Note: the PDK is modified. The flow below ran on IHP SG13G2 with a modified .lib file, in which the cells' delays, pin capacitances and power were randomly rescaled. The results are therefore not those of the original IHP SG13G2. The other PDK files (.lef, .gds, wire RC) are unchanged.

**src/rtl/mem_bus_arbiter.sv**
```systemverilog
// mem_bus_arbiter
// Single-master memory controller between the core's instruction-fetch (IF)
// and load/store (LS) ports and two targets: synchronous RAM and the IO block.
// One transaction is in flight at a time. IF and LS share the port under
// round-robin priority. The address decodes to RAM, IO or unmapped. Every
// transaction ends with a one-cycle completion pulse to its owner. An IO
// timeout stops a stuck peripheral from hanging the core.
//
// Ports
//   clk, rst_n                  clock (rising edge), async active-low reset
//   if_req_i/if_addr_i          IF read request and address
//   if_gnt_o                    IF accepted (combinational, IDLE only)
//   if_rvalid_o/if_err_o        IF completion pulse and error qualifier
//   if_rdata_o                  IF read data, valid with if_rvalid_o
//   ls_req_i/ls_we_i/ls_addr_i/ls_wdata_i/ls_be_i   LS request fields
//   ls_gnt_o/ls_rvalid_o/ls_err_o/ls_rdata_o        LS response, as for IF
//   ram_en_o/ram_we_o/ram_addr_o/ram_wdata_o        RAM strobe and fields
//   ram_rdata_i                 RAM read data, valid the cycle after ram_en_o
//   io_req_o/io_we_o/io_be_o/io_addr_o/io_wdata_o   IO request (level) and fields
//   io_ack_i/io_rdata_i         IO completion; read data valid with the ack
module mem_bus_arbiter #(
  parameter int IO_TIMEOUT = 64
) (
  input  logic        clk,
  input  logic        rst_n,
  input  logic        if_req_i,
  input  logic [31:0] if_addr_i,
  output logic        if_gnt_o,
  output logic        if_rvalid_o,
  output logic        if_err_o,
  output logic [31:0] if_rdata_o,
  input  logic        ls_req_i,
  input  logic        ls_we_i,
  input  logic [31:0] ls_addr_i,
  input  logic [31:0] ls_wdata_i,
  input  logic [3:0]  ls_be_i,
  output logic        ls_gnt_o,
  output logic        ls_rvalid_o,
  output logic        ls_err_o,
  output logic [31:0] ls_rdata_o,
  output logic        ram_en_o,
  output logic [3:0]  ram_we_o,
  output logic [27:0] ram_addr_o,
  output logic [31:0] ram_wdata_o,
  input  logic [31:0] ram_rdata_i,
  output logic        io_req_o,
  output logic        io_we_o,
  output logic [3:0]  io_be_o,
  output logic [15:0] io_addr_o,
  output logic [31:0] io_wdata_o,
  input  logic        io_ack_i,
  input  logic [31:0] io_rdata_i
);

  localparam int CW = (IO_TIMEOUT > 1) ? $clog2(IO_TIMEOUT) : 1;
  localparam logic [CW-1:0] CNT_LAST = CW'(IO_TIMEOUT - 1);

  typedef enum logic [1:0] {
    S_IDLE = 2'd0,
    S_RAM  = 2'd1,
    S_IO   = 2'd2,
    S_RESP = 2'd3
  } state_t;

  state_t        r_state;
  logic          r_last_ls;   // last grant went to LS (reset: IF)
  logic          r_owner_ls;  // owner of the transaction in flight
  logic          r_we;
  logic [CW-1:0] r_cnt;
  logic          r_rd_ram;    // RESP of a RAM read: return ram_rdata_i directly
  logic [31:0]   r_rdata;
  logic          r_if_rvalid;
  logic          r_if_err;
  logic          r_ls_rvalid;
  logic          r_ls_err;
  logic          r_ram_en;
  logic [3:0]    r_ram_we;
  logic [27:0]   r_ram_addr;
  logic [31:0]   r_ram_wdata;
  logic          r_io_req;
  logic          r_io_we;
  logic [3:0]    r_io_be;
  logic [15:0]   r_io_addr;
  logic [31:0]   r_io_wdata;

  logic          w_idle;
  logic          w_gnt_if;
  logic          w_gnt_ls;
  logic          w_any_gnt;
  logic [31:0]   w_addr;
  logic [31:0]   w_wdata;
  logic          w_we;
  logic [3:0]    w_be;
  logic          w_is_ram;
  logic          w_is_io;
  logic          w_resp_data_sel;
  logic [31:0]   w_resp_data;

  // Round-robin grant and selection of the winning requester's fields
  always_comb begin
    // Gated by rst_n so that no grant is seen while reset is held
    w_idle    = (r_state == S_IDLE) && rst_n;
    // On a tie, grant the requester that was not granted last
    w_gnt_ls  = w_idle && ls_req_i && (!if_req_i || !r_last_ls);
    w_gnt_if  = w_idle && if_req_i && !w_gnt_ls;
    w_any_gnt = w_gnt_if || w_gnt_ls;
    if (w_gnt_ls) begin
      w_addr  = ls_addr_i;
      w_we    = ls_we_i;
      w_be    = ls_be_i;
      w_wdata = ls_wdata_i;
    end else begin
      // IF fetches are always full-word reads
      w_addr  = if_addr_i;
      w_we    = 1'b0;
      w_be    = 4'hF;
      w_wdata = 32'h0000_0000;
    end
    w_is_ram        = (w_addr[31:28] == 4'h0);
    w_is_io         = (w_addr[31:16] == 16'hF000);
    w_resp_data_sel = r_rd_ram;
    w_resp_data     = w_resp_data_sel ? ram_rdata_i : r_rdata;
  end

  assign if_gnt_o    = w_gnt_if;
  assign ls_gnt_o    = w_gnt_ls;
  assign if_rvalid_o = r_if_rvalid;
  assign if_err_o    = r_if_err;
  assign ls_rvalid_o = r_ls_rvalid;
  assign ls_err_o    = r_ls_err;
  // Read data shows only on the owner's rvalid cycle; otherwise it stays zero
  assign if_rdata_o  = r_if_rvalid ? w_resp_data : 32'h0000_0000;
  assign ls_rdata_o  = r_ls_rvalid ? w_resp_data : 32'h0000_0000;
  assign ram_en_o    = r_ram_en;
  assign ram_we_o    = r_ram_we;
  assign ram_addr_o  = r_ram_addr;
  assign ram_wdata_o = r_ram_wdata;
  assign io_req_o    = r_io_req;
  assign io_we_o     = r_io_we;
  assign io_be_o     = r_io_be;
  assign io_addr_o   = r_io_addr;
  assign io_wdata_o  = r_io_wdata;

  // Transaction FSM with registered target strobes and response outputs
  always_ff @(posedge clk or negedge rst_n) begin
    if (!rst_n) begin
      r_state     <= S_IDLE;
      r_last_ls   <= 1'b0;
      r_owner_ls  <= 1'b0;
      r_we        <= 1'b0;
      r_cnt       <= '0;
      r_rd_ram    <= 1'b0;
      r_rdata     <= 32'h0000_0000;
      r_if_rvalid <= 1'b0;
      r_if_err    <= 1'b0;
      r_ls_rvalid <= 1'b0;
      r_ls_err    <= 1'b0;
      r_ram_en    <= 1'b0;
      r_ram_we    <= 4'h0;
      r_ram_addr  <= 28'h000_0000;
      r_ram_wdata <= 32'h0000_0000;
      r_io_req    <= 1'b0;
      r_io_we     <= 1'b0;
      r_io_be     <= 4'h0;
      r_io_addr   <= 16'h0000;
      r_io_wdata  <= 32'h0000_0000;
    end else begin
      case (r_state)
        S_IDLE: begin
          if (w_any_gnt) begin
            r_owner_ls <= w_gnt_ls;
            r_last_ls  <= w_gnt_ls;
            r_we       <= w_we;
            if (w_is_ram) begin
              r_state     <= S_RAM;
              r_ram_en    <= 1'b1;
              r_ram_we    <= w_we ? w_be : 4'h0;
              r_ram_addr  <= w_addr[27:0];
              r_ram_wdata <= w_wdata;
            end else if (w_is_io) begin
              r_state    <= S_IO;
              r_io_req   <= 1'b1;
              r_io_we    <= w_we;
              r_io_be    <= w_be;
              r_io_addr  <= w_addr[15:0];
              r_io_wdata <= w_wdata;
              r_cnt      <= '0;
            end else begin
              // Unmapped: answer at once with an error and touch no target
              r_state     <= S_RESP;
              r_if_rvalid <= w_gnt_if;
              r_if_err    <= w_gnt_if;
              r_ls_rvalid <= w_gnt_ls;
              r_ls_err    <= w_gnt_ls;
              r_rd_ram    <= 1'b0;
              r_rdata     <= 32'h0000_0000;
            end
          end else begin
            r_state <= S_IDLE;
          end
        end
        S_RAM: begin
          r_state     <= S_RESP;
          r_ram_en    <= 1'b0;
          r_ram_we    <= 4'h0;
          r_ram_addr  <= 28'h000_0000;
          r_ram_wdata <= 32'h0000_0000;
          r_if_rvalid <= !r_owner_ls;
          r_ls_rvalid <= r_owner_ls;
          r_if_err    <= 1'b0;
          r_ls_err    <= 1'b0;
          // RAM data arrives during RESP and is forwarded straight through
          r_rd_ram    <= !r_we;
          r_rdata     <= 32'h0000_0000;
        end
        S_IO: begin
          // The ack takes priority over a timeout that falls on the same cycle
          if (io_ack_i || (r_cnt == CNT_LAST)) begin
            r_state     <= S_RESP;
            r_io_req    <= 1'b0;
            r_io_we     <= 1'b0;
            r_io_be     <= 4'h0;
            r_io_addr   <= 16'h0000;
            r_io_wdata  <= 32'h0000_0000;
            r_if_rvalid <= !r_owner_ls;
            r_ls_rvalid <= r_owner_ls;
            r_if_err    <= !r_owner_ls && !io_ack_i;
            r_ls_err    <= r_owner_ls && !io_ack_i;
            r_rd_ram    <= 1'b0;
            r_rdata     <= (io_ack_i && !r_we) ? io_rdata_i : 32'h0000_0000;
          end else begin
            r_cnt <= r_cnt + CW'(1);
          end
        end
        S_RESP: begin
          r_state     <= S_IDLE;
          r_if_rvalid <= 1'b0;
          r_if_err    <= 1'b0;
          r_ls_rvalid <= 1'b0;
          r_ls_err    <= 1'b0;
          r_rd_ram    <= 1'b0;
          r_rdata     <= 32'h0000_0000;
        end
        default: begin
          r_state <= S_IDLE;
        end
      endcase
    end
  end

endmodule
```
**config.mk**
```make
export PLATFORM = ihp-sg13g2
export DESIGN_NAME = mem_bus_arbiter
export DESIGN_NICKNAME = d
export VERILOG_FILES = /design/src/rtl/mem_bus_arbiter.sv
export SDC_FILE = /design/constraint.sdc
export NUM_CORES = 1
export LEC_CHECK = 0
export BUFFER_PORTS_ARGS = -buffer_cell sg13g2_buf_1
export CORE_MARGIN = 20
export CORE_UTILIZATION = 50
export CTS_CLUSTER_SIZE = 8
export DETAILED_ROUTE_END_ITERATION = 10
export LIB_FILES = /design/modified/sg13g2_stdcell_typ_1p20V_25C.lib
export PLACE_DENSITY = 0.82
export SYNTH_ARGS = -nofsm -noshare
export SYNTH_HDL_FRONTEND = slang
export SYNTH_SLANG_ARGS = --single-unit
```
**constraint.sdc**
```tcl
create_clock -name clk -period 2.34 [get_ports clk]
set_input_delay 0.468 -clock clk [delete_from_list [all_inputs] [get_ports clk]]
set_output_delay 0.468 -clock clk [all_outputs]
set_load 0.01 [all_outputs]
```
**ihp-sg13g2_excerpts/config.mk**
```make
# From ihp-sg13g2/config.mk (excerpt)
# The design's config.mk overrides what is set with ?=.
export DONT_USE_CELLS += \
sg13g2_lgcp_1 \
sg13g2_sighold \
sg13g2_slgcp_1 \
sg13g2_dfrbp_2
export MIN_ROUTING_LAYER    ?= Metal2
export MAX_ROUTING_LAYER    ?= Metal5
```
**ihp-sg13g2_excerpts/tech.lef**
```lef
# From ihp-sg13g2/lef/sg13g2_tech.lef (excerpt)
LAYER Metal1
  TYPE ROUTING ;
  DIRECTION HORIZONTAL ;
  PITCH 0.42 ;
  WIDTH 0.16 ;
END Metal1
LAYER Metal2
  TYPE ROUTING ;
  DIRECTION VERTICAL ;
  PITCH 0.48 ;
  WIDTH 0.20 ;
END Metal2
LAYER Metal3
  TYPE ROUTING ;
  DIRECTION HORIZONTAL ;
  PITCH 0.42 ;
  WIDTH 0.20 ;
END Metal3
LAYER Metal4
  TYPE ROUTING ;
  DIRECTION VERTICAL ;
  PITCH 0.48 ;
  WIDTH 0.20 ;
END Metal4
LAYER Metal5
  TYPE ROUTING ;
  DIRECTION HORIZONTAL ;
  PITCH 0.42 ;
  WIDTH 0.20 ;
END Metal5
# From ihp-sg13g2/lef/sg13g2_stdcell.lef (excerpt)
SITE CoreSite
  CLASS CORE ;
  SIZE 0.48 BY 3.78 ;
END CoreSite
```
**ihp-sg13g2_excerpts/setRC.tcl**
```tcl
# From ihp-sg13g2/setRC.tcl (excerpt)
# Resistance in kohm and capacitance in pF, per um of wire. Final timing uses extracted values instead.
set_layer_rc -layer Metal2 -resistance 2.53519E-03 -capacitance 1.69121E-04
set_layer_rc -layer Metal3 -resistance 1.54329E-03 -capacitance 1.82832E-04
set_layer_rc -layer Metal4 -resistance 6.31424E-04 -capacitance 1.66454E-04
set_layer_rc -layer Metal5 -resistance 6.84051E-04 -capacitance 8.57431E-05
set_wire_rc -signal -resistance 2.07259E-03 -capacitance 1.73072E-04
set_wire_rc -clock -resistance 2.48603E-03 -capacitance 1.44812E-04
```
**ihp-sg13g2_excerpts/modified/cells.lib**
```liberty
/* Modified .lib (not the original IHP SG13G2 values) */
/* Excerpt of the modified library that the flow read. Cells: for some kinds of gate, the type with
   the most total area after synthesis of the first run. It also covers part of the worst setup path
   after layout of the first run. Some of that path's arcs have their delay table, with only the
   index points near the path's slews and loads. Where several tables fit an arc's edges, the
   slowest sets its delay; tables that set no delay on this path are left out. The other tables are
   samples, cut to their first index points. Other cells, attributes and tables are omitted. */
/* /design/modified/sg13g2_stdcell_typ_1p20V_25C.lib (modified) */
library (sg13g2_stdcell_typ_1p20V_25C) {
  delay_model : table_lookup;
  capacitive_load_unit (1,pf);
  leakage_power_unit : "1pW";
  time_unit : "1ns";
  voltage_unit : "1V";
  nom_voltage : 1.2;
  power_lut_template (POWER_7x7ds1) {
    variable_1 : input_transition_time;
    variable_2 : total_output_net_capacitance;
  }
  lu_table_template (TIMING_DELAY_7x7ds1) {
    variable_1 : input_net_transition;
    variable_2 : total_output_net_capacitance;
  }
  power_lut_template (passive_POWER_7x1ds1) {
    variable_1 : input_transition_time;
  }
  cell (sg13g2_a21oi_1) {
    area : 9.072;
    cell_leakage_power : 170.571;
    pin (Y) {
      direction : "output";
      function : "!((A1*A2)+B1)";
      max_capacitance : 0.3;
    }
    pin (A1) {
      direction : "input";
      capacitance : 0.00280295;
      rise_capacitance : 0.00277691;
      fall_capacitance : 0.00282899;
    }
    pin (A2) {
      direction : "input";
      capacitance : 0.00283603;
      rise_capacitance : 0.00287911;
      fall_capacitance : 0.00279294;
    }
    pin (B1) {
      direction : "input";
      capacitance : 0.00267681;
      rise_capacitance : 0.00274238;
      fall_capacitance : 0.00261124;
    }
  }
  cell (sg13g2_a221oi_1) {
    area : 14.5152;
    pin (Y) {
      direction : "output";
      function : "!((A1*A2)+(B1*B2)+C1)";
      max_capacitance : 0.3;
      timing () {
        related_pin : "B2";
        timing_sense : negative_unate;
        timing_type : combinational;
        when : "(A1 * !A2 * B1 * !C1)";
        cell_fall (TIMING_DELAY_7x7ds1) {
          index_1 ("0.0186, 0.0966, 0.174");
          index_2 ("0.001, 0.0234");
          values ( \
            "0.0269388, 0.0780608", \
            "0.0432037, 0.0983448", \
            "0.0542295, 0.115952" \
          );
        }
      }
    }
    pin (A1) {
      direction : "input";
      capacitance : 0.00275889;
      rise_capacitance : 0.00273536;
      fall_capacitance : 0.00278242;
    }
    pin (A2) {
      direction : "input";
      capacitance : 0.0027923;
      rise_capacitance : 0.00283721;
      fall_capacitance : 0.0027474;
    }
    pin (B1) {
      direction : "input";
      capacitance : 0.00271981;
      rise_capacitance : 0.00271208;
      fall_capacitance : 0.00272755;
    }
    pin (B2) {
      direction : "input";
      capacitance : 0.00280915;
      rise_capacitance : 0.00286928;
      fall_capacitance : 0.00274902;
    }
    pin (C1) {
      direction : "input";
      capacitance : 0.00265599;
      rise_capacitance : 0.00272803;
      fall_capacitance : 0.00258394;
    }
  }
  cell (sg13g2_and2_1) {
    area : 9.072;
    cell_leakage_power : 200.911;
    pin (X) {
      direction : "output";
      function : "(A*B)";
      max_capacitance : 0.3;
      internal_power () {
        related_pin : "B";
        rise_power (POWER_7x7ds1) {
          index_1 ("0.0186, 0.0966");
          index_2 ("0.001, 0.0234");
          values ( \
            "0.00667488, 0.00701866", \
            "0.00646429, 0.00677204" \
          );
        }
      }
    }
    pin (A) {
      direction : "input";
      capacitance : 0.00233916;
      rise_capacitance : 0.00234082;
      fall_capacitance : 0.00233748;
    }
    pin (B) {
      direction : "input";
      capacitance : 0.00233323;
      rise_capacitance : 0.00238234;
      fall_capacitance : 0.00228412;
    }
  }
  cell (sg13g2_and4_1) {
    area : 14.5152;
    pin (X) {
      direction : "output";
      function : "(A*B*C*D)";
      max_capacitance : 0.3;
      timing () {
        related_pin : "D";
        timing_sense : positive_unate;
        timing_type : combinational;
        cell_rise (TIMING_DELAY_7x7ds1) {
          index_1 ("0.0186, 0.0966, 0.174");
          index_2 ("0.001, 0.0234, 0.039");
          values ( \
            "0.0782146, 0.124608, 0.150104", \
            "0.0938666, 0.140475, 0.165899", \
            "0.105362, 0.152556, 0.177974" \
          );
        }
      }
    }
    pin (A) {
      direction : "input";
      capacitance : 0.00218019;
      rise_capacitance : 0.00216789;
      fall_capacitance : 0.00219249;
    }
    pin (B) {
      direction : "input";
      capacitance : 0.00229613;
      rise_capacitance : 0.00232784;
      fall_capacitance : 0.00226441;
    }
    pin (C) {
      direction : "input";
      capacitance : 0.00229189;
      rise_capacitance : 0.00233217;
      fall_capacitance : 0.00225162;
    }
    pin (D) {
      direction : "input";
      capacitance : 0.00229922;
      rise_capacitance : 0.00234818;
      fall_capacitance : 0.00225025;
    }
  }
  cell (sg13g2_buf_1) {
    area : 7.2576;
    pin (X) {
      direction : "output";
      function : "A";
      max_capacitance : 0.3;
      timing () {
        related_pin : "A";
        timing_sense : positive_unate;
        timing_type : combinational;
        cell_rise (TIMING_DELAY_7x7ds1) {
          index_1 ("0.0186, 0.0966, 0.174, 0.3294, 0.6408");
          index_2 ("0.039, 0.0648");
          values ( \
            "0.0762677, 0.110793", \
            "0.09258, 0.127051", \
            "0.102885, 0.137414", \
            "0.118169, 0.152543", \
            "0.140216, 0.174546" \
          );
        }
      }
    }
    pin (A) {
      direction : "input";
      capacitance : 0.00185598;
      rise_capacitance : 0.00188004;
      fall_capacitance : 0.00183192;
    }
  }
  cell (sg13g2_buf_16) {
    area : 45.36;
    cell_leakage_power : 1593.2;
    pin (X) {
      direction : "output";
      function : "A";
      max_capacitance : 4.8;
    }
    pin (A) {
      direction : "input";
      capacitance : 0.0139809;
      rise_capacitance : 0.0142154;
      fall_capacitance : 0.0137465;
    }
  }
  cell (sg13g2_dfrbpq_1) {
    area : 48.9888;
    cell_leakage_power : 561.568;
    pin (Q) {
      direction : "output";
      function : "IQ";
      max_capacitance : 0.3;
      timing () {
        related_pin : "CLK";
        timing_sense : non_unate;
        timing_type : rising_edge;
        cell_rise (TIMING_DELAY_7x7ds1) {
          index_1 ("0.0186, 0.0966, 0.174");
          index_2 ("0.001, 0.0234, 0.039");
          values ( \
            "0.0953503, 0.135149, 0.161572", \
            "0.118269, 0.158418, 0.184912", \
            "0.133927, 0.174003, 0.200489" \
          );
        }
      }
    }
    pin (CLK) {
      direction : "input";
      capacitance : 0.00274198;
      rise_capacitance : 0.00293966;
      fall_capacitance : 0.00251136;
      internal_power () {
        rise_power (passive_POWER_7x1ds1) {
          index_1 ("0.0186, 0.0966");
          values ( \
            "0.00938978, 0.00906142" \
          );
        }
      }
    }
    pin (D) {
      direction : "input";
      capacitance : 0.00140542;
      rise_capacitance : 0.00139543;
      fall_capacitance : 0.00141542;
    }
    pin (RESET_B) {
      direction : "input";
      capacitance : 0.00503579;
      rise_capacitance : 0.00504562;
      fall_capacitance : 0.0050276;
    }
    ff (IQ,IQN) {
      clear : "RESET_B'";
      clocked_on : "CLK";
      next_state : "D";
    }
  }
  cell (sg13g2_inv_1) {
    area : 5.4432;
    cell_leakage_power : 48.5125;
    pin (Y) {
      direction : "output";
      function : "!(A)";
      max_capacitance : 0.3;
      timing () {
        related_pin : "A";
        timing_sense : negative_unate;
        timing_type : combinational;
        cell_rise (TIMING_DELAY_7x7ds1) {
          index_1 ("0.0186, 0.0966, 0.174");
          index_2 ("0.001, 0.0234, 0.039");
          values ( \
            "0.0146009, 0.0602768, 0.0909773", \
            "0.0282817, 0.0904391, 0.122363", \
            "0.0351161, 0.114331, 0.149978" \
          );
        }
      }
    }
    pin (A) {
      direction : "input";
      capacitance : 0.00298215;
      rise_capacitance : 0.00303597;
      fall_capacitance : 0.00292834;
    }
  }
  cell (sg13g2_mux2_1) {
    area : 18.144;
    cell_leakage_power : 381.825;
    pin (X) {
      direction : "output";
      function : "(!S*A0)+(S*A1)";
      max_capacitance : 0.3;
      timing () {
        related_pin : "S";
        timing_sense : negative_unate;
        timing_type : combinational;
        when : "(A0 * !A1)";
        cell_fall (TIMING_DELAY_7x7ds1) {
          index_1 ("0.0186, 0.0966");
          index_2 ("0.001, 0.0234");
          values ( \
            "0.12336, 0.182169", \
            "0.153073, 0.211817" \
          );
        }
      }
      internal_power () {
        related_pin : "S";
        rise_power (POWER_7x7ds1) {
          index_1 ("0.0186, 0.0966");
          index_2 ("0.001, 0.0234, 0.039");
          values ( \
            "0.00789679, 0.00822791, 0.00825184", \
            "0.00781732, 0.00813166, 0.00818246" \
          );
        }
      }
    }
    pin (A0) {
      direction : "input";
      capacitance : 0.00236347;
      rise_capacitance : 0.00239956;
      fall_capacitance : 0.00232737;
    }
    pin (A1) {
      direction : "input";
      capacitance : 0.00245192;
      rise_capacitance : 0.00248787;
      fall_capacitance : 0.00241597;
    }
    pin (S) {
      direction : "input";
      capacitance : 0.00429276;
      rise_capacitance : 0.0043321;
      fall_capacitance : 0.00425343;
    }
  }
  cell (sg13g2_nand2_1) {
    area : 7.2576;
    cell_leakage_power : 88.5577;
    pin (Y) {
      direction : "output";
      function : "!(A*B)";
      max_capacitance : 0.3;
      timing () {
        related_pin : "A";
        timing_sense : negative_unate;
        timing_type : combinational;
        cell_rise (TIMING_DELAY_7x7ds1) {
          index_1 ("0.0186, 0.0966");
          index_2 ("0.001, 0.0234, 0.039");
          values ( \
            "0.0136308, 0.0521162, 0.0780576", \
            "0.0262234, 0.0777078, 0.104575" \
          );
        }
      }
    }
    pin (A) {
      direction : "input";
      capacitance : 0.00236646;
      rise_capacitance : 0.00240066;
      fall_capacitance : 0.00233226;
    }
    pin (B) {
      direction : "input";
      capacitance : 0.00244206;
      rise_capacitance : 0.00253874;
      fall_capacitance : 0.00234536;
    }
  }
  cell (sg13g2_nor2_1) {
    area : 7.2576;
    cell_leakage_power : 67.9973;
    pin (Y) {
      direction : "output";
      function : "!(A+B)";
      max_capacitance : 0.3;
      timing () {
        related_pin : "A";
        timing_sense : negative_unate;
        timing_type : combinational;
        cell_rise (TIMING_DELAY_7x7ds1) {
          index_1 ("0.0186, 0.0966");
          index_2 ("0.001, 0.0234");
          values ( \
            "0.020135, 0.0830002", \
            "0.0314931, 0.0979392" \
          );
        }
      }
    }
    pin (A) {
      direction : "input";
      capacitance : 0.00310149;
      rise_capacitance : 0.00307242;
      fall_capacitance : 0.00313056;
    }
    pin (B) {
      direction : "input";
      capacitance : 0.00297744;
      rise_capacitance : 0.00305263;
      fall_capacitance : 0.00290225;
    }
  }
  cell (sg13g2_o21ai_1) {
    area : 9.072;
    cell_leakage_power : 134.238;
    pin (Y) {
      direction : "output";
      function : "!((A1+A2)*B1)";
      max_capacitance : 0.3;
      timing () {
        related_pin : "A2";
        timing_sense : negative_unate;
        timing_type : combinational;
        cell_rise (TIMING_DELAY_7x7ds1) {
          index_1 ("0.0186, 0.0966");
          index_2 ("0.039, 0.0648, 0.108");
          values ( \
            "0.249277, 0.385853, 0.613886", \
            "0.276981, 0.413649, 0.642206" \
          );
        }
      }
    }
    pin (A1) {
      direction : "input";
      capacitance : 0.00256238;
      rise_capacitance : 0.00263278;
      fall_capacitance : 0.00249198;
    }
    pin (A2) {
      direction : "input";
      capacitance : 0.00253886;
      rise_capacitance : 0.00268093;
      fall_capacitance : 0.00239678;
    }
    pin (B1) {
      direction : "input";
      capacitance : 0.00243932;
      rise_capacitance : 0.00250771;
      fall_capacitance : 0.00237093;
    }
  }
  cell (sg13g2_or4_1) {
    area : 14.5152;
    cell_leakage_power : 194.851;
    pin (X) {
      direction : "output";
      function : "(A+B+C+D)";
      max_capacitance : 0.3;
      timing () {
        related_pin : "A";
        timing_sense : positive_unate;
        timing_type : combinational;
        cell_rise (TIMING_DELAY_7x7ds1) {
          index_1 ("0.0186, 0.0966");
          index_2 ("0.001, 0.0234");
          values ( \
            "0.0425565, 0.0864303", \
            "0.0696969, 0.113474" \
          );
        }
      }
    }
    pin (A) {
      direction : "input";
      capacitance : 0.00230319;
      rise_capacitance : 0.00231491;
      fall_capacitance : 0.00229147;
    }
    pin (B) {
      direction : "input";
      capacitance : 0.00222246;
      rise_capacitance : 0.0022537;
      fall_capacitance : 0.00219123;
    }
    pin (C) {
      direction : "input";
      capacitance : 0.00219331;
      rise_capacitance : 0.00223868;
      fall_capacitance : 0.00214794;
    }
    pin (D) {
      direction : "input";
      capacitance : 0.00212024;
      rise_capacitance : 0.00221305;
      fall_capacitance : 0.00202743;
    }
  }
}
```
The following results are with the modified .lib, not the original.
* Use of the excerpt's cells after synthesis of the first run *
instances and area
  library cell                   count  area of all instances (um2)
  dfrbpq_1                       166    8132.1
  mux2_1                         118    2141.0
  and2_1                         120    1088.6
  o21ai_1                        110    997.9
  nand2_1                        136    987.0
  buf_16                         7      317.5
  buf_1                          41     297.6
  inv_1                          54     293.9
  a21oi_1                        12     108.9
  nor2_1                         11     79.8
  or4_1                          4      58.1
  a221oi_1                       2      29.0
  and4_1                         1      14.5
  types not in the excerpt (14)  45     486.2
  total                          827    15032.2

* Worst setup path after layout of the first run, arc by arc *
With extracted wires. A load is pins plus wire; the timer also models wire resistance, so a delay can differ from the table's value at that load.

launch
  kind = input-to-reg
  input arrival = 0.4680 ns

arcs
  library cell  arc      edge in and out  input wire delay (ns)  slew at the input (ns)  fanout  load capacitance (pF)  arc delay (ns)
  buf_1         A -> X   fall -> fall     0.0002                 0.0003                  3       0.0105                 0.0327
  nand2_1       A -> Y   fall -> rise     0.0002                 0.0196                  1       0.0038                 0.0185
  and4_1        D -> X   rise -> rise     0.0000                 0.0209                  6       0.0313                 0.1378
  or4_1         A -> X   rise -> rise     0.0003                 0.0804                  2       0.0104                 0.0825
  a221oi_1      B2 -> Y  rise -> fall     0.0001                 0.0343                  3       0.0103                 0.0517
  o21ai_1       A2 -> Y  fall -> rise     0.0001                 0.0549                  6       0.0398                 0.2657
  buf_1         A -> X   rise -> rise     0.0013                 0.3171                  8       0.0449                 0.1243
  buf_1         A -> X   rise -> rise     0.0009                 0.0906                  8       0.0449                 0.0989
  mux2_1        S -> X   rise -> fall     0.0006                 0.0902                  1       0.0075                 0.1677

end of the path
  arrival = 1.4515 ns
  data required time = 2.4124 ns
  path slack = 0.9609 ns

The following results are with the modified .lib, not the original.
==> impl_metrics.ini, run 1 <==
[power_and_ir_drop]
internal_power_mw = 6.30
seqPwrFrac_pct = 49.7
p_sw_mw = 2.46
ir_drop_uv = 5660
pwr-share-clk_pct = 23.1
p_leak_nw = 718
pwr_density_cell_mw_per_mm2 = 458
combPwrFrac_pct = 27.1
total_power_mw = 8.75
power.share.switching_pct = 28.1

[die]
io_pins = 359
start_util_pct = 51.1
rows = 45
die_h_um = 213
die_w_um = 213
die_area_mm2 = 0.0455
taps = 0
core_mm2 = 0.0294

[clock_network]
clk_latency_ns = 0.15
cts-buffers-inserted = 49
holdBufCountCts = 0
h-tree-depth = 5
clock_path_buffers = 3
cts.sinks = 166
cts_root_buf = buf_8
cts_tree = done
cts_setup_buffers = 0
cts.repair.resized = 0
clkSlewWorstSetupHoldPaths_ns = 0.01

[yosys]
ys_seq_area_share_pct = 54.1
ys_seq_elements = 166
synth.avg_cell_area_um2 = 18.2
synth_cell_type_count = 27
syn_nets = 997
ys_warn_count = 1
synth_cells = 827
synth.cell_area_mm2 = 0.0150

[sta]
period_needed_ns = 1.38
rsz0062_at_grt = no
tns_ns = 0
fmax_mhz = 725
final_max_slew_viol_count = 0
maxSlewHeadroom_pct = 87.4
report.final.setup_viol = 0
fin_skew_ns = 0.00657
timing.final.crit_share_pct = 58.9
drv_fanout = 1
tightest_slew_ns = 0.317
finalHoldViolCount = 0

[drt]
wl_per_cell_um = 27.9
highest_layer = Metal4
wl_um = 35700
drc = 0
wl_metal4_um = 911
dr_wl_metal3_um = 18000
dr.pass1.iters = 4
vias_per_cell = 5.45
dr_total_vias = 6975
postRouteAntennaNets = 0
drtIter0Drc = 293
wl_metal2_um = 16800

[min_path]
hp-class = reg -> reg

[run_status]
status = finished with violations
violations = fanout limit

[flow_run]
maxCapViolations = 0

[placed_design]
dp_hpwl_um = 29800
gp_congestion = 0.627
portBuffers = 358

[grt]
grt_start_max_net_pins = 17
antenna_found_initial = 0
grt_pass1_wl_um = 52600
track_usage_pct = 10.3
grt_pass1_vias = 7384
grt_remaining_overflow = 0

[worst_setup_path]
cpLargestDelayFamily = compound AO/OA/AOI/OAI gates
timing.rr.end = io_addr_o[15]
slowest_delay_ns = 0.27
cp_max_fo = 8
rr_worst_depth = 8
crit_slowest_cell = o21ai_1
crit_buf_inv = 3
path_cells = buf_1 > nand2_1 > and4_1 > or4_1 > a221oi_1 > o21ai_1 > buf_1 > buf_1 > mux2_1
path_class = in -> reg
reg2reg_slack_ns = 1.14
r2r-start = r_state[1]
critPathCapture = io_addr_o[15]
end_kind = flip-flop
cpMostUsedCell = buf_1
start_kind = primary input
required_ns = 2.41
startpoint = if_req_i
crit_arrival_ns = 1.45
cp_num_cells = 9

[finish]
nets = 1445
antenna_cells = 0
drive_above_1_share_pct = 3.91
area_growth_pct = 27.2
==> cell type report <==
cell class / count / area [um2]
clock inverter: 6 / 32.7
sequential: 166 / 8130
timing repair buffer: 457 / 3320
multi-input combinational: 547 / 5850
clock buffer: 49 / 1500
inverter: 54 / 294
fill: 1403 / 10300
==> layout by cell type (no fill, tap or decap), types with 3 or more instances in the layout <==
| cell type | instances |
|---|---|
| nand4_1 | 3 |
| inv_1 | 60 |
| nand2_1 | 136 |
| buf_8 | 33 |
| nor4_1 | 6 |
| a21oi_1 | 12 |
| or2_1 | 3 |
| nand2b_1 | 7 |
| nor2_1 | 11 |
| mux2_1 | 118 |
| and2_1 | 120 |
| or4_1 | 4 |
| o21ai_1 | 110 |
| a21o_1 | 5 |
| buf_1 | 457 |
| buf_16 | 16 |
| nand3_1 | 3 |
| dfrbpq_1 | 166 |
==> power by group through the flow <==
stage                     logic (mW)  clock network (mW)  registers (mW)
after floorplan                 1.69                   0            4.37
after global placement          2.30                   0            4.35
after detailed placement        2.37                   0            4.37
after CTS                       2.39                2.04            4.36
after global routing            2.64                2.17            4.41
final                           2.37                2.03            4.35
==> stage by stage <==
stage	setup slack, ns	instance area [um2]	instances	utilization, %	hold slack, ns
floorplan	1.04	15000	827	-	0.146
global placement	0.849	17600	1224	59.8	0.160
detailed placement	0.807	17600	1224	59.8	0.158
CTS	0.947	19100	1279	65.1	0.160
global route	0.882	19100	1279	65.1	0.170
finish	0.961	19100	1279	65.1	0.158
==> how the worst min path moves through the flow <==
stage,end,cells after the start,from,slack (ns)
final,r_cnt[5],2,r_cnt[5],0.16
after global routing,r_cnt[5],2,r_cnt[5],0.17
after CTS,r_cnt[5],2,r_cnt[5],0.16
after detailed placement,r_cnt[5],2,r_cnt[5],0.16
after global placement,r_cnt[5],2,r_cnt[5],0.16
after floorplan,r_cnt[5],2,r_cnt[5],0.15
==> synth_stat cells, drive strengths merged <==
cell type | number | share of area [%]
a21o | 5 | 0.42
a21oi | 12 | 0.72
a221oi | 2 | 0.19
a22oi | 2 | 0.14
and2 | 120 | 7.2
and3 | 1 | 0.084
and4 | 1 | 0.097
buf | 60 | 5.0
dfrbpq | 166 | 54
inv | 54 | 2.0
mux2 | 118 | 14
nand2 | 136 | 6.6
nand2b | 7 | 0.42
nand3 | 3 | 0.18
nand4 | 3 | 0.22
nor2 | 12 | 0.60
nor2b | 1 | 0.060
nor3 | 1 | 0.060
nor4 | 6 | 0.43
o21ai | 110 | 6.6
or2 | 3 | 0.18
or4 | 4 | 0.39
==> worst register-to-register path, delay by kind of cell (launching register included) <==
family / cells / stage delay [ns]
compound gates: 2 / 0.32
buf+inv: 2 / 0.23
flops: 1 / 0.15
mux: 1 / 0.17
simple gates: 3 / 0.26
==> state kept, by name, summed over array words and instances (netlist names), 2 cells and up <==
name / count
io_addr_o: 16
r_state: 2
ram_addr_o: 28
r_cnt: 6
r_rdata: 32
io_be_o: 4
io_wdata_o: 32
ram_wdata_o: 32
ram_we_o: 4
==> metal layers <==
metal | vias to the layer above | track usage, %
Metal2 | 3104 | 23.0
Metal3 | 122 | 18.4
Metal4 | 0 | 0.147
Metal1 | 3749 | -
Metal5 | - | 0
==> logic make-up (layout without fill, tap and decap cells) <==
family                 Yosys count  count (layout)  synth area share [%]
buffers and inverters          114             566                  7.00
AO/OA/AOI/OAI                  131             131                  8.12
flip-flops                     166             166                  54.1
AND/OR/NAND/NOR                298             298                  16.5
multiplexers                   118             118                  14.2
No activity file was read; power rests on OpenSTA's default activity.
==> run 2, diff against run 1 <==
Settings changed: ABC_AREA set to 1, CORE_UTILIZATION 50 to 46, PLACE_DENSITY 0.82 to 0.78.
Clock period 2.34 ns to 1.2 ns, I/O delays scaled along.
The following results are with the modified .lib, not the original.
==> run 2 against run 1 <==
Against the previous run:
- the run still ends with fanout limit unresolved
- critical path depth down 1
- flip-flop and latch count is the same
- die area is 12% higher
- core utilization shrank 5.1 points
- clock skew up 0.00068 ns
- non-clock buffer count up 38
- via count increased by 22%
- total power is 130% higher
- global-route usage up 0.43 points
- register-to-register slack worse by 0.89 ns
- cell area increased by 5.7%
- largest cell class unchanged
- highest routed layer unchanged
==> impl_metrics.ini, run 2 <==
[run_status]
status = finished with violations
violations = fanout limit

[yosys]
synth.avg_cell_area_um2 = 14.8
synth_common_cells = nor2_1, dfrbpq_1, nand2_1, nor2b_1, inv_1
synth_top_flop_cell = dfrbpq_1
ys_seq_elements = 166
syn_nets = 1244
netlist.area_leader.share_pct = 51.0
ys_warn_count = 1
synth_cells = 1074
ys_seq_area_share_pct = 51.0
yosys.area.top_type = dfrbpq_1
synth.cell_area_mm2 = 0.0159
synth_area_leaders = dfrbpq_1, nor2_1, nand2_1
synth_most_common_cell = nor2_1
synth_cell_type_count = 22

[finish]
drive_above_1_share_pct = 6.83
layout_common_cells = buf_1, nor2_1, dfrbpq_1, nand2_1, nor2b_1
nets = 1717
nFillCells = 1838
antenna_cells = 0
area_growth_pct = 26.8
utilization_pct = 60.0
layout_commonest_cell = buf_1

[sta]
whs_ns = 0.161
final_max_slew_viol_count = 0
maxSlewHeadroom_pct = 91.8
rsz0062_at_grt = no
tns_ns = 0
timing.final.crit_share_pct = 82.9
fmax_mhz = 1000
tightest_slew_ns = 0.206
report.final.setup_viol = 0
drv_fanout = 1
fin_skew_ns = 0.00725
finalHoldViolCount = 0
period_needed_ns = 0.995

[drt]
dr_total_vias = 8503
postRouteAntennaNets = 0
wl_um = 41900
vias_per_cell = 5.48
wl_per_cell_um = 27.0
drtIter0Drc = 426
drc = 0
dr.pass1.iters = 4

[die]
die_area_mm2 = 0.0512
io_pins = 359
start_util_pct = 47.3
core_mm2 = 0.0337
die_w_um = 226
rows = 48
taps = 0
die_h_um = 226

[power_and_ir_drop]
pwr-share-clk_pct = 19.8
seqPwrFrac_pct = 46.9
ir_drop_uv = 20400
internal_power_mw = 13.1
power.share.switching_pct = 35.8
pwr_density_cell_mw_per_mm2 = 1010
p_leak_nw = 840
combPwrFrac_pct = 33.2
total_power_mw = 20.4
p_sw_mw = 7.28

[grt]
grt_start_max_net_pins = 17
track_usage_pct = 10.7
antenna_found_initial = 0
grt_pass1_wl_um = 62500
grt_pass1_vias = 8773
grt_remaining_overflow = 0

[min_path]
worstHoldStart = io_addr_o[4]
hold_path_end = io_addr_o[4]
whs_path_depth = 2
hp-class = reg -> reg

[worst_setup_path]
crit_slowest_cell = buf_1
cpLargestDelayFamily = buffers and inverters
r2r-start = r_owner_ls
path_cells = buf_1 > nand2_2 > nor2_2 > buf_2 > buf_1 > buf_1 > buf_1 > buf_1
end_kind = output port
required_ns = 0.96
rr_worst_depth = 16
crit_buf_inv = 6
timing.rr.end = io_addr_o[2]
reg2reg_slack_ns = 0.25
path_class = in -> out
cpMostUsedCell = buf_1
slowest_delay_ns = 0.09
start_kind = primary input
crit_arrival_ns = 0.76
cp_max_fo = 8

[clock_network]
holdBufCountCts = 0
clkSlewWorstSetupHoldPaths_ns = 0.01
cts_setup_buffers = 0
clock_path_buffers = 3
clk_latency_ns = 0.15
cts_root_buf = buf_8
cts-buffers-inserted = 49
cts.repair.resized = 0
h-tree-depth = 5
cts_tree = done
cts.sinks = 166

[placed_design]
portBuffers = 358
dp_hpwl_um = 35000
gp_congestion = 0.618

[flow_run]
maxCapViolations = 0
run 2: cell types whose count changed in the layout (fill, tap and decap cells not counted), moves of 30 or more:
cell,previous run,this run
nor2_1,11,268
a21oi_1,12,52
o21ai_1,110,55
nor3_1,1,31
mux2_1,118,14
and2_1,120,0
buf_1,457,488
nor2b_1,1,112
nor4_1,6,37
run 2: worst max-delay path by stage:
stage | cells past startpoint | startpoint | end | slack [ns]
6_report | 8 | rst_n | ls_gnt_o | 0.20
2_1_floorplan | 9 | if_req_i | ls_gnt_o | 0.40
3_3_place_gp | 11 | rst_n | io_addr_o[11] | 0.15
3_5_place_dp | 17 | if_req_i | io_wdata_o[21] | 0.1
4_1_cts | 8 | rst_n | ls_gnt_o | 0.19
5_1_grt | 16 | r_owner_ls | io_wdata_o[13] | 0.13
run 2: logic make-up (layout without fill, tap and decap cells):
family,Yosys count,in the layout,synth area share (%)
mux,14,14,1.59
compound gates,112,112,6.49
simple gates,644,644,33.2
buf+inv,138,615,7.73
flops,166,166,51.0
run 2: layout make-up:
type                            count  area (um2)  area share (%)
Clock inverter                      6        32.7           0.162
Clock buffer                       49        1500            7.44
Sequential cell                   166        8130            40.2
Timing Repair Buffer              495        3610            17.8
Multi-Input combinational cell    770        6580            32.6
Inverter                           65         361            1.79
run 2: metal layers:
layer	track usage (%)	routed length, um
Metal5	0	0
Metal4	0.308	996
Metal3	18.0	20000
Metal2	25.2	21000
run 2: power groups by stage:
| stage | Sequential, mW | Combinational [mW] | Clock [mW] |
|---|---|---|---|
| final | 9.55 | 6.76 | 4.04 |
| after CTS | 9.56 | 6.80 | 4.07 |
| after detailed placement | 9.56 | 6.76 | 0 |
| after global routing | 9.70 | 7.75 | 4.33 |
| after global placement | 9.53 | 6.52 | 0 |
| after floorplan | 9.64 | 4.28 | 0 |
run 2: per-stage QoR:
stage,worst slack (ns),cells,cell area (um2)
6_report,0.205,1551,20200
5_1_grt,0.131,1551,20200
4_1_cts,0.188,1551,20200
3_5_place_dp,0.0990,1496,18700
3_3_place_gp,0.151,1496,18700
2_1_floorplan,0.399,1074,15900
run 2: worst register-to-register path, stage by stage, from the launching register on:
cell      delay, ns
dfrbpq_1       0.13
nand2_1        0.03
nand2_1        0.04
buf_1          0.08
buf_1          0.08
nor3_1         0.02
nor2_1         0.04
nand2_1        0.04
nor2_1         0.04
nand2_2        0.04
nor2_1         0.04
nor2_1         0.03
nor2b_1        0.09
buf_2          0.06
buf_1          0.07
nand2_1        0.04
nand2_1        0.02
